`config.mk`:
```
export PLATFORM = ihp-sg13g2
export DESIGN_NAME = ds1302_sched
export DESIGN_NICKNAME = d
export VERILOG_FILES = /design/src/rtl/ds1302_sched.sv
export SDC_FILE = /design/constraint.sdc
export NUM_CORES = 1
export LEC_CHECK = 0
export ABC_AREA = 1
export BUFFER_PORTS_ARGS = -buffer_cell sg13g2_buf_4
export CAP_MARGIN = 20
export CORE_MARGIN = 20
export CORE_UTILIZATION = 54
export CTS_BUF_LIST = sg13g2_buf_16
export DETAILED_ROUTE_END_ITERATION = 6
export HOLD_SLACK_MARGIN = 0.02
export PLACE_DENSITY = 0.85
export SKIP_LAST_GASP = 1
export SYNTH_ARGS = -nofsm -noshare
export SYNTH_HDL_FRONTEND = slang
export SYNTH_SLANG_ARGS = --single-unit
```
`constraint.sdc`:
```
create_clock -name clk -period 1.7 [get_ports clk]
set_input_delay 0.085 -clock clk [delete_from_list [all_inputs] [get_ports clk]]
set_output_delay 0.085 -clock clk [all_outputs]
set_load 0.02 [all_outputs]
```
`src/rtl/ds1302_sched.sv`:
```
// Scheduler in front of the DS1302 serial engine: power-up init write, then fixed-priority sharing
// between user writes, key reads and periodic reads, each transfer guarded by a watchdog.
module ds1302_sched #(
  parameter int unsigned PWRUP_CYC   = 1_000_000,
  parameter int unsigned RD_PERIOD   = 50_000_000,
  parameter int unsigned TIMEOUT_CYC = 200_000,
  parameter logic [87:0] INIT_DATA   = 88'h0023011015130101BE008E,
  parameter logic [87:0] RD_CMD      = 88'h00BF
) (
  input  logic        clk,
  input  logic        rst_n,
  input  logic        rd_key,
  input  logic        wr_req,
  input  logic [87:0] wr_data,
  input  logic        opera_done,
  output logic        op_vld,
  output logic [87:0] op_dout,
  output logic        op_wr,
  output logic        wr_ack,
  output logic        rd_done,
  output logic        init_done,
  output logic        busy,
  output logic        timeout_err,
  output logic [2:0]  o_dbg_state
);

  // Handshake: op_vld is a one-cycle start strobe; op_dout/op_wr stay stable until the
  // transfer is retired, and opera_done is only honoured while waiting on the engine.
  localparam int PW_W = (PWRUP_CYC   > 1) ? $clog2(PWRUP_CYC)   : 1;
  localparam int RP_W = (RD_PERIOD   > 1) ? $clog2(RD_PERIOD)   : 1;
  localparam int TO_W = (TIMEOUT_CYC > 1) ? $clog2(TIMEOUT_CYC) : 1;

  typedef enum logic [2:0] {S_PWRUP, S_IDLE, S_ISSUE, S_WAIT, S_DONE} state_t;
  typedef enum logic [1:0] {K_INIT, K_UWR, K_RD} kind_t;

  state_t            r_state;
  kind_t             r_kind;
  logic [PW_W-1:0]   r_pw_cnt;
  logic [RP_W-1:0]   r_per_cnt;
  logic [TO_W-1:0]   r_wd;
  logic              r_key_pend, r_per_pend;
  logic              r_op_vld, r_op_wr, r_wr_ack, r_rd_done, r_init_done, r_busy, r_timeout;
  logic [87:0]       r_op_dout;

  logic              w_go, w_wr, w_pw_tc, w_wd_tc, w_wrap, w_rd_end;
  kind_t             w_kind;
  logic [87:0]       w_frame;

  assign w_pw_tc  = (r_pw_cnt == PW_W'(PWRUP_CYC - 1));
  assign w_wd_tc  = (r_wd == TO_W'(TIMEOUT_CYC - 1));
  assign w_wrap   = r_init_done && (r_per_cnt == RP_W'(RD_PERIOD - 1));
  assign w_rd_end = (r_state == S_WAIT) && (r_kind == K_RD) && (opera_done || w_wd_tc);

  always_comb begin
    w_go    = 1'b0;
    w_kind  = K_INIT;
    w_frame = INIT_DATA;
    w_wr    = 1'b0;
    if (r_state == S_PWRUP) begin
      w_go = w_pw_tc;
    end else if (r_state == S_IDLE) begin
      if (!r_init_done) begin
        w_go = 1'b1;
      end else if (wr_req) begin
        w_go    = 1'b1;
        w_kind  = K_UWR;
        w_frame = wr_data;
      end else if (r_key_pend || r_per_pend) begin
        w_go    = 1'b1;
        w_kind  = K_RD;
        w_frame = RD_CMD;
        w_wr    = 1'b1;
      end
    end
  end

  always_ff @(posedge clk or negedge rst_n) begin
    if (!rst_n) begin
      r_state     <= S_PWRUP;
      r_kind      <= K_INIT;
      r_pw_cnt    <= '0;
      r_per_cnt   <= '0;
      r_wd        <= '0;
      r_key_pend  <= 1'b0;
      r_per_pend  <= 1'b0;
      r_op_vld    <= 1'b0;
      r_op_dout   <= '0;
      r_op_wr     <= 1'b1;
      r_wr_ack    <= 1'b0;
      r_rd_done   <= 1'b0;
      r_init_done <= 1'b0;
      r_busy      <= 1'b0;
      r_timeout   <= 1'b0;
    end else begin
      r_op_vld  <= 1'b0;
      r_wr_ack  <= 1'b0;
      r_rd_done <= 1'b0;
      r_timeout <= 1'b0;
      // A new request event on the retiring edge of a read survives the clear.
      r_key_pend <= rd_key || (r_key_pend && !w_rd_end);
      r_per_pend <= w_wrap || (r_per_pend && !w_rd_end);
      if (r_init_done)
        r_per_cnt <= w_wrap ? '0 : r_per_cnt + 1'b1;
      if (w_go) begin
        r_state   <= S_ISSUE;
        r_kind    <= w_kind;
        r_op_dout <= w_frame;
        r_op_wr   <= w_wr;
        r_op_vld  <= 1'b1;
        r_busy    <= 1'b1;
        r_pw_cnt  <= '0;
      end else begin
        case (r_state)
          S_PWRUP: r_pw_cnt <= r_pw_cnt + 1'b1;
          S_ISSUE: begin
            r_state <= S_WAIT;
            r_wd    <= '0;
          end
          S_WAIT: begin
            if (opera_done) begin
              r_state <= S_DONE;
              r_busy  <= 1'b0;
              case (r_kind)
                K_INIT:  r_init_done <= 1'b1;
                K_UWR:   r_wr_ack    <= 1'b1;
                default: r_rd_done   <= 1'b1;
              endcase
            end else if (w_wd_tc) begin
              r_state   <= S_DONE;
              r_busy    <= 1'b0;
              r_timeout <= 1'b1;
            end else begin
              r_wd <= r_wd + 1'b1;
            end
          end
          S_DONE:  r_state <= S_IDLE;
          default: r_state <= r_state;
        endcase
      end
    end
  end

  assign op_vld      = r_op_vld;
  assign op_dout     = r_op_dout;
  assign op_wr       = r_op_wr;
  assign wr_ack      = r_wr_ack;
  assign rd_done     = r_rd_done;
  assign init_done   = r_init_done;
  assign busy        = r_busy;
  assign timeout_err = r_timeout;
  assign o_dbg_state = r_state;

endmodule

```
After elaboration in Yosys (flattened, before gate mapping). Index checks and enable logic that the tools add are counted.

Equality and inequality tests: 12. Shift operators: 0. Multiplexer cells: 46. Add/sub/neg operators: 3. Order comparisons: 0. Multipliers: 0. Bitwise logic cells: 1. Reduce and logical (&&, ||, !) cells: 22. Divide/modulo/power cells: 0.

Operators with widths (count): 88-bit 2-to-1 mux (4); 78-bit 2-to-1 mux (1); 20-bit 2-to-1 mux (2); 18-bit 2-to-1 mux (2); 18-bit one-hot mux with 2 select lines (1); 26-bit by 1-bit adder with 26-bit output (second input constant) (1); 26-bit == test (second input constant) (1); 1-bit 2-to-1 mux (26); 26-bit 2-to-1 mux (1); 20-bit by 1-bit adder with 20-bit output (second input constant) (1); 20-bit == test (second input constant) (1); 18-bit by 1-bit adder with 18-bit output (second input constant) (1); 18-bit == test (second input constant) (1); 2-bit 2-to-1 mux (5); 3-bit 2-to-1 mux (3); 3-bit one-hot mux with 3 select lines (1); 4-bit AND reduction (2); 3-bit by 2-bit == test with 1-bit output (second input constant) (2); 2-bit nonzero test (3); 1-bit logical AND (5); 1-bit logical OR (4); 2-bit inequality test (second input constant) (2); 4-bit inequality test (second input constant) (1); 2-bit AND reduction (2); 11 further kinds (11).

Output and inout bits: 98. Bits in latches: 0. Bits in registers: 166. RAM bits: 0. Memories: 0. Logic and storage cells: 99. Input port bits: 93. Memory bits (read-only): 0.

Logic depth before layout (Yosys ltp). Gate-level depths: netlist (run 1).

Depth in word-level cells: 8. Mapped depth: 14. Mapped depth without buffers: 13.

Least setup slack after synthesis (run 1). OpenSTA, ideal clock, no wires.

Path type: reg-to-reg. Start: register r_init_done (netlist: init_done). End: register r_per_cnt[25]. Data required time: 1577 ps. Period minus slack after synthesis: 1537 ps. Cell stages (with the launch flop): 13. Path buffers: 2. Arrival: 1415 ps. Library setup time: 123 ps. Setup slack: 163 ps. Path through: dfrbpq_1 -> buf_8 -> nand2_2 -> inv_2 -> nand3_1 -> buf_4 -> nor3_2 -> nand3_1 -> nor3_2 -> nand3_1 -> nor3_2 -> nand3_1 -> a21oi_1.

Longest elaborated chain between the ends: 2.

RTL lines: start, declared (RTL line 42) `logic r_op_vld, r_op_wr, r_wr_ack, r_rd_done, r_init_done, r_busy, r_timeout;`; start signal, assigned (RTL line 91) `r_init_done <= 1'b0;`; start signal, assigned (RTL line 124) `K_INIT: r_init_done <= 1'b1;`; 1-bit logical AND (RTL line 51) `assign w_wrap = r_init_done && (r_per_cnt == RP_W'(RD_PERIOD - 1));`; 26-bit 2-to-1 mux (RTL line 103) `r_per_cnt <= w_wrap ? '0 : r_per_cnt + 1'b1;`; end signal, assigned (RTL line 103); end, declared (RTL line 39) `logic [RP_W-1:0] r_per_cnt;`.

Several ways; a longest one is shown, not always the timed one. A chain may end at the register's enable or synchronous reset.

Final worst setup path (run 1).
Start: register r_pw_cnt[2]. End: register r_op_dout[30] (netlist: op_dout[30]).

Longest elaborated chain between the ends: 2.

RTL lines: start, declared (RTL line 38) `logic [PW_W-1:0] r_pw_cnt;`; start signal, assigned (RTL line 114) `S_PWRUP: r_pw_cnt <= r_pw_cnt + 1'b1;`; 20-bit == test (RTL line 49) `assign w_pw_tc = (r_pw_cnt == PW_W'(PWRUP_CYC - 1));`; 1-bit 2-to-1 mux (RTL line 59) `if (r_state == S_PWRUP) begin`; end signal, assigned (RTL line 107) `r_op_dout <= w_frame;`; end, declared (RTL line 43) `logic [87:0] r_op_dout;`.

No other way between the ends.

==> metrics.yaml, run 1 <==
outcome: "complete, but fails checks"
failed_checks: "fanout limit"
cts-root-buf: "buf_16"
worstMarginPinSlew_ns: 0.294
grt_pass1_vias: 7459
area_growth_pct: 52.7
die_x_um: 197
finish.utilization_pct: 86.1
drc: 0
synth_xor_area_share_pct: 1.19
rsz0062_at_grt: "true"
grt_pass1_wl_um: 59200
yosys.area.top_type_share_pct: 60.8
drv_cap: 0
clk_latency_ns: 0.29
drv_slew: 0
io_buffers: 190
cts.clk_slew.worst_paths_ns: 0.03
finalPower_w: 0.0177
finalCritPeriodShare_pct: 99.7
num_antenna_cells: 0
yosysTopAreaCell: "dfrbpq_1"
grt_start_max_net_pins: 17
place_inst: 1066
dieHeight_um: 197
cpPeakStageDelay_ns: 0.19
syn_area_per_cell_um2: 16.2
critical_path.cell_chain: "nand3_1, nor2_2, inv_2, nor2_2, and2_1, nand3_1, nand2_1, buf_2, buf_2, buf_2, o21ai_1"
synth_comb_area_leader: "simple AND/OR/NAND/NOR gates"
gp_congestion: 0.625
yosysWarningCount: 1
die_area_um2: 39000
critPathTopFamily: "simple AND/OR/NAND/NOR gates"
crit_path_max_fanout: 8
seq_area_frac_synth_pct: 60.8
drtIter0Drc: 636
hold_viol: 0
layout.cells.non_filler: 1231
cp.arrival_ns: 1.82
nWellTaps: 0
path_class: "flip-flop to flip-flop"
antenna_found_initial: 0
yosys_register_bits: 166
path_common_cell: "buf_2"
core_area_um2: 23700
crit_required_ns: 1.82
routed_via_density: 6.41
hold_class: "input pin to flip-flop"
cts_buffers: 49
ys.flop_type: "dfrbpq_1"
crit_path_end_kind: "flip-flop"
cts.htree.levels: 5
hold-worst-slack_ns: 0.0396
syn_inst: 826
max_freq_mhz: 590
syn_area_um2: 13400
finalSetupViolCount: 0
min_period_ns: 1.69
routed_wl_um: 41300
drv_fanout: 1
slowest_stage: "dfrbpq_2"
clockBufferDepth: 3
powerDensity_nw_per_um2: 866
critPathBufInv: 4
r2r_setup_slack_ns: 0.005
ys_top_cells_by_area: "dfrbpq_1, nand2_1, inv_1, o21ai_1, nor2_1"
intPower_w: 0.0129
layout-drive-gt1-share_pct: 23.3
clock_sinks: 166
synth_nets: 919
wl_per_cell_um: 33.5
p_switching_w: 0.00476
rows: 40
drt_first_pass_iters: 5
yosysMostFrequentCell: "inv_1"
p_leak_nw: 454
fin_nets: 1320
pwr-share-seq_pct: 42.5
ys_types: 30
synth_common_cells: "inv_1, dfrbpq_1, nand2_1, o21ai_1, nor2_1"
slew_headroom_pct: 88.3
cts_tree: "built"
worst_setup_path_start_kind: "flip-flop"
grtUsageTotal_pct: 13.7
synth_compound_area_share_pct: 9.47
synth-simple-area-share_pct: 19.5
hpwl_um: 22400
io_pins: 191
start_util_pct: 56.4
vdd.ir_drop.worst_mv: 8.53
swShare_pct: 26.9
p_comb_share_pct: 24.6
vias: 7892
finalClockSkew_ns: 0.0139
ant_nets: 0
power.share.clock_pct: 32.9
grt_overflow: 0
synthMuxAreaShare_pct: 0
metal layers:
layer	global-route usage [%]	routed length [um]	vias to the layer above
Metal1	-	-	3574
Metal2	36.1	20400	3748
Metal3	19.3	16700	566
Metal4	1.68	4180	4
Metal5	0	28	-
flip-flops by register name (all words and copies together), names as in the netlist:
signal	count
op_dout	88
r_kind	2
init_done	1
r_key_pend	1
busy	1
op_wr	1
r_per_cnt	26
o_dbg_state	3
r_pw_cnt	20
op_vld	1
timeout_err	1
r_per_pend	1
r_wd	18
wr_ack	1
rd_done	1
cell usage in the layout, fill, tap and decap left out:
cell type	n
a21o_1	2
a21oi_1	18
a221oi_1	4
a22oi_1	23
and2_1	5
and3_1	4
buf_1	87
buf_16	49
buf_2	13
buf_4	191
buf_8	1
dfrbpq_1	159
dfrbpq_2	7
dlygate4sd3_1	89
inv_1	175
inv_2	4
inv_4	1
nand2_1	127
nand2_2	5
nand2b_1	2
nand3_1	26
nand4_1	15
nor2_1	57
nor2_2	6
nor2b_1	5
nor2b_2	1
nor3_1	46
nor3_2	8
nor4_1	3
nor4_2	1
o21ai_1	85
or4_1	1
xnor2_1	6
xor2_1	5
stage by stage:
stage	area (um2)	setup TNS [ns]	worst slack, ns
global placement	16500	0	0.195
finish	20400	0	0.00513
detailed placement	16500	0	0.117
floorplan	13400	0	0.163
CTS	20200	0	0.0333
global route	20400	-0.417	-0.0649
path summary, 6_finish.rpt:
path,depth (start not counted),start,end
max,11,r_pw_cnt[2],op_dout[30]
min,3,wr_data[77],op_dout[77]
max reg2reg,11,r_pw_cnt[2],op_dout[30]
min reg2reg,1,r_per_cnt[4],r_per_cnt[4]
max in group asynchronous,4,rst_n,op_dout[43]
min in group asynchronous,2,rst_n,op_dout[26]
tightest hold or removal path, delay by kind of cell:
family / cells / cell delay, ns
AO/OA/AOI/OAI: 1 / 0.07
buffers and inverters: 1 / 0.06
AND/OR/NAND/NOR: 1 / 0.06
timing repair:
item / CTS / global route
setup endpoints to repair: 0 / 75
resized for setup: 0 / 25
setup buffers: 0 / 21
hold buffers: 88 / 1
hold endpoints to repair: 91 / 1
final cells by class:
| class | count | area, um2 |
|---|---|---|
| Inverter | 174 | 960 |
| Timing Repair Buffer | 381 | 5000 |
| Sequential cell | 166 | 8140 |
| Fill cell | 621 | 3300 |
| Clock buffer | 49 | 2220 |
| Clock inverter | 6 | 32.7 |
| Multi-Input combinational cell | 455 | 4070 |
power by group through the flow:
stage,Combinational [W],Clock [W],Sequential (W)
after floorplan,0.00122,0,0.00788
after global placement,0.00372,0,0.00739
after detailed placement,0.00379,0,0.00740
after CTS,0.00401,0.00572,0.00740
after global routing,0.00459,0.00600,0.00758
final,0.00436,0.00582,0.00752
kinds of logic (layout without fill, tap and decap cells):
family | after synthesis | after routing
flops | 166 | 166
xor+xnor | 11 | 11
buf+inv | 205 | 610
compound gates | 132 | 132
simple gates | 312 | 312
Power figures use the tool's default switching activity.
==> run 2: changes to the inputs <==
Settings changed: CORE_MARGIN 20 to default.
==> metrics.yaml, run 2 (synthesis results as in run 1) <==
wl_metal2_um: 20500
layout_commonest_cell: "buf_4"
p_switching_w: 0.00487
rows: 41
outcome: "complete, but fails checks"
final_cell_mix: "buf_4, inv_1, dfrbpq_1"
hold-worst-slack_ns: 0.0452
critical_path.cell_chain: "nand3_1, nor2_2, inv_2, nor2_2, nand3_1, nor3_2, nand4_1, nor2_2, nand2_2, inv_2, nand3_1, nand2_1, nor2_1"
intPower_w: 0.0129
cpPeakStageDelay_ns: 0.22
reg2reg_to: "r_pw_cnt[19]"
powerDensity_nw_per_um2: 874
slowest_stage: "nand4_1"
drv_cap: 0
crit-reg2reg-launch: "r_pw_cnt[2]"
holdPathStages: 3
fin_nets: 1312
drc: 0
cts-root-buf: "buf_16"
grt_pass1_vias: 7683
gp_congestion: 0.604
failed_checks: "fanout limit, setup timing"
whs_endpoint: "op_dout[42]"
drv_fanout: 1
cts.clk_slew.worst_paths_ns: 0.02
p_leak_nw: 493
drtIter0Drc: 955
crit_path_max_fanout: 4
pwr-share-seq_pct: 42.6
io_buffers: 190
io_pins: 191
finalClockSkew_ns: 0.0127
core_area_um2: 24300
die_area_um2: 37000
slew_headroom_pct: 88.1
worstMarginPinSlew_ns: 0.298
cp.arrival_ns: 2.03
place_inst: 1060
design_area_um2: 20300
cts_buffers: 49
clock_sinks: 166
setup_slack_ns: -0.166
largest_register_ffs: 88
rsz0062_at_grt: "true"
num_antenna_cells: 0
vias: 8180
fillers: 686
grtUsageTotal_pct: 14.6
dieHeight_um: 192
multiInputGateArea_um2: 4060
r2r_setup_slack_ns: -0.17
antenna_found_initial: 0
cts.htree.levels: 5
drt_first_pass_iters: 5
area_growth_pct: 52.1
register_area_um2: 8140
vdd.ir_drop.worst_mv: 20.9
rr_worst_depth: 13
start_util_pct: 55.0
ant_nets: 0
swShare_pct: 27.4
min_period_ns: 1.87
clockBufferDepth: 3
path_class: "flip-flop to flip-flop"
grt_start_max_net_pins: 17
nWellTaps: 0
clk_latency_ns: 0.29
die_x_um: 192
wl_per_cell_um: 36.2
p_comb_share_pct: 24.6
grt_overflow: 0
postPlaceCellArea_um2: 16400
routed_wl_um: 44300
layout.cells.non_filler: 1223
hold_viol: 0
dr_wl_metal3_um: 17600
crit_path_end_kind: "flip-flop"
hold_class: "input pin to flip-flop"
hpwl_um: 22000
power.share.clock_pct: 32.9
finalCritPeriodShare_pct: 110
max_freq_mhz: 536
crit_required_ns: 1.87
layout-drive-gt1-share_pct: 23.1
finalSetupViolCount: 6
worst_setup_path_start_kind: "flip-flop"
routed_via_density: 6.69
hold_path.startpoint: "wr_data[42]"
wl_metal4_um: 6020
grt_pass1_wl_um: 59500
cts_tree: "built"
drv_slew: 0
-- run 2: critical path: cells and delay by family, from the launching register on --
| family | cells | cell delay (ns) |
|---|---|---|
| buffers and inverters | 2 | 0.11 |
| and+or+nand+nor | 11 | 1.44 |
| DFF | 1 | 0.20 |
-- run 2: final cells by class --
type / instances / area share, %
Timing Repair Buffer: 373 / 24.2
Multi-Input combinational cell: 455 / 20.0
Sequential cell: 166 / 40.0
Clock buffer: 49 / 10.9
Clock inverter: 6 / 0.161
Inverter: 174 / 4.70
-- run 2: stage by stage --
step	setup slack (ns)	TNS, ns	utilization, %	total power, W
after detailed placement	0.113	0	67.6	0.0112
final	-0.166	-0.629	83.6	0.0178
after global placement	0.213	0	67.6	0.0111
after floorplan	0.163	0	-	0.00910
after global routing	-0.210	-2.90	83.6	0.0182
after CTS	-0.0140	-0.0140	82.9	0.0171
-- run 2: worst max path at each step --
stage / from / end / slack, ns
after CTS: r_pw_cnt[3] / r_pw_cnt[19] / -0.01
final: r_pw_cnt[2] / r_pw_cnt[19] / -0.17
after detailed placement: r_pw_cnt[3] / r_pw_cnt[19] / 0.11
after global routing: r_pw_cnt[2] / r_pw_cnt[19] / -0.21
after floorplan: init_done / r_per_cnt[25] / 0.16
after global placement: r_pw_cnt[3] / r_pw_cnt[19] / 0.21
-- run 2: routing by layer --
metal   vias to the layer above  global-route usage (%)  share of wire (%)
Metal1                     3557                       -                  -
Metal2                     3910                    37.5                 46
Metal3                      687                    20.4                 40
Metal4                       26                    2.63                 14
Metal5                        -                       0               0.31
-- run 2: power groups by stage --
stage	registers (W)	logic [W]	clock network [W]
floorplan	0.00788	0.00122	0
global placement	0.00740	0.00367	0
detailed placement	0.00743	0.00374	0
CTS	0.00743	0.00396	0.00570
global route	0.00763	0.00462	0.00598
finish	0.00757	0.00438	0.00585
-- run 2: timing repair --
action,CTS,global route
endpoints found under the setup margin,6,103
gates cloned,0,0
resized for setup,1,19
pin swaps,1,10
hold buffers,89,0
setup buffers,1,18
endpoints found under the hold margin,92,0
==> run 3: changes to the inputs <==
Settings changed: ABC_AREA 1 to default, PLACE_DENSITY 0.85 to 0.84.
==> metrics.yaml, run 3 <==
area_growth_pct: 46.4
drc: 0
rows: 42
drtIter0Drc: 909
critPathBufInv: 2
cpPeakStageDelay_ns: 0.31
syn_area_per_cell_um2: 17.7
ys.flop_type: "dfrbpq_1"
gp_congestion: 0.594
critPathLaunch: "init_done"
grt_overflow: 0
synth_nets: 885
yosysMostFrequentCell: "dfrbpq_1"
crit_required_ns: 1.80
antenna_found_initial: 0
grtUsageTotal_pct: 15.0
crit_path_max_fanout: 8
dr_wl_metal3_um: 15100
io_buffers: 190
largest_register_ffs: 88
wl_metal4_um: 5080
dieHeight_um: 196
finalPower_w: 0.0115
yosys.area.top_type_share_pct: 58.1
hpwl_um: 23200
layout_commonest_cell: "buf_4"
finalClockSkew_ns: 0.0114
worst_setup_path_start_kind: "flip-flop"
drv_fanout: 1
min_period_ns: 1.71
path_class: "flip-flop to flip-flop"
rsz0062_at_grt: "true"
cp.arrival_ns: 1.81
wl_per_cell_um: 36.9
critical_path.cell_chain: "and2_1, and2_1, buf_1, buf_1, nand2_1, o21ai_1"
p_leak_nw: 561
finalCritPeriodShare_pct: 101
grt_pass1_wl_um: 63500
topRoutingLayerUsed: "Metal5"
slew_headroom_pct: 80.0
routed_wl_um: 43100
die_area_um2: 38400
ys_types: 36
cts_tree: "built"
grt_start_max_net_pins: 17
hold_viol: 0
cts.htree.levels: 5
nWellTaps: 0
ys_top_cells_by_area: "dfrbpq_1, o21ai_1, nand2_1, inv_1, xor2_1"
worstMarginPinSlew_ns: 0.502
powerDensity_nw_per_um2: 563
fillers: 732
layout.cells.non_filler: 1170
yosys_register_bits: 166
synth_common_cells: "dfrbpq_1, inv_1, nand2_1, o21ai_1, nor2_1"
crit_path_end_kind: "flip-flop"
cts-root-buf: "buf_16"
seq_area_frac_synth_pct: 58.1
hold_class: "input pin to async pin"
cts_buffers: 49
yosysTopAreaCell: "dfrbpq_1"
max_freq_mhz: 584
crit-reg2reg-launch: "init_done"
cts.clk_slew.worst_paths_ns: 0.02
failed_checks: "fanout limit, setup timing"
wl_metal2_um: 22900
drt_first_pass_iters: 5
drv_cap: 0
outcome: "complete, but fails checks"
vdd.ir_drop.worst_mv: 10.4
routed_via_density: 6.89
clockBufferDepth: 3
place_inst: 1025
core_area_um2: 25500
clk_latency_ns: 0.30
syn_area_um2: 14000
io_pins: 191
yosysWarningCount: 1
vias: 8063
fin_nets: 1258
finalSetupViolCount: 1
drv_slew: 0
syn_inst: 792
clock_sinks: 166
slowest_stage: "dfrbpq_1"
post_cts.repair.setup_buffers: 0
layout-drive-gt1-share_pct: 22.2
setup_slack_ns: -0.0124
die_x_um: 196
hold-worst-slack_ns: 0.133
critPathTopFamily: "simple AND/OR/NAND/NOR gates"
grt_pass1_vias: 7726
ant_nets: 0
start_util_pct: 55.0
final_cell_mix: "buf_4, dfrbpq_1, inv_1"
-- run 3: cell count changes in the layout (fill, tap and decap cells not counted), sizes merged, moves of 7 or more --
cell | before | now
xor2 | 5 | 25
buf | 333 | 326
nand2 | 132 | 103
xnor2 | 6 | 14
or3 | 0 | 13
nor2 | 63 | 49
inv | 180 | 117
nor3 | 54 | 15
nand4 | 15 | 22
mux2 | 0 | 10
and2 | 5 | 18
-- run 3: stage by stage --
stage | cell area [um2] | utilization (%) | TNS [ns] | setup slack, ns
after CTS | 20500 | 80.4 | 0 | 0.143
final | 20500 | 80.5 | -0.0124 | -0.0124
after global routing | 20500 | 80.5 | -0.00231 | -0.00224
after floorplan | 14000 | - | 0 | 0.447
after global placement | 16800 | 65.9 | 0 | 0.258
after detailed placement | 16800 | 65.9 | 0 | 0.211
-- run 3: cell type report --
| type | count | area (um2) | area share (%) |
|---|---|---|---|
| repair buffers | 366 | 4870 | 23.8 |
| clock buffers | 49 | 2220 | 10.8 |
| diodes | 1 | 5.44 | 0.0266 |
| multi-input cells | 471 | 4610 | 22.5 |
| clock inverters | 6 | 32.7 | 0.159 |
| flip-flops and latches | 166 | 8130 | 39.7 |
| inverters | 111 | 617 | 3.01 |
-- run 3: worst reg2reg max path: stages, from the launching register on --
cell and delay (ns):
dfrbpq_1 0.31, and2_1 0.25, and2_1 0.19, buf_1 0.22, buf_1 0.20, nand2_1 0.17
o21ai_1 0.18
-- run 3: logic make-up (layout without fill, tap and decap cells) --
group                  Yosys count  count (layout)  synth area share (%)
AND/OR/NAND/NOR                287             287                  18.2
flip-flops                     166             166                  58.1
buffers and inverters          155             532                  8.96
AO/OA/AOI/OAI                  135             135                  9.38
XOR/XNOR                        39              39                  4.04
multiplexers                    10              10                  1.30
other                            0               1                     0
-- run 3: what timing repair did --
action	in CTS	in global routing
hold buffers	88	1
endpoints found under the setup margin	0	17
endpoints found under the hold margin	89	1
resized for setup	0	4
-- run 3: where the power goes --
| group | total (W) | switching [W] | internal [W] |
|---|---|---|---|
| Sequential | 0.00515 | 0.0000611 | 0.00509 |
| Combinational | 0.000478 | 0.000189 | 0.000289 |
| Clock | 0.00591 | 0.00172 | 0.00419 |
-- run 3: path summary, 6_finish.rpt --
kind                       slack, ns  depth (start not counted)              to
setup / recovery               -0.01                          6     op_dout[25]
hold / removal                  0.13                          2       r_kind[0]
setup reg to reg               -0.01                          6     op_dout[25]
hold reg to reg                 0.29                          1    r_per_cnt[6]
max in group asynchronous       1.02                          3     op_dout[69]
min in group clk                0.17                          5  o_dbg_state[0]
-- run 3: layer usage --
metal	global-route usage, %	vias to the layer above
Metal5	0	-
Metal4	3.28	14
Metal3	17.7	578
Metal2	42.1	3973
Metal1	-	3498
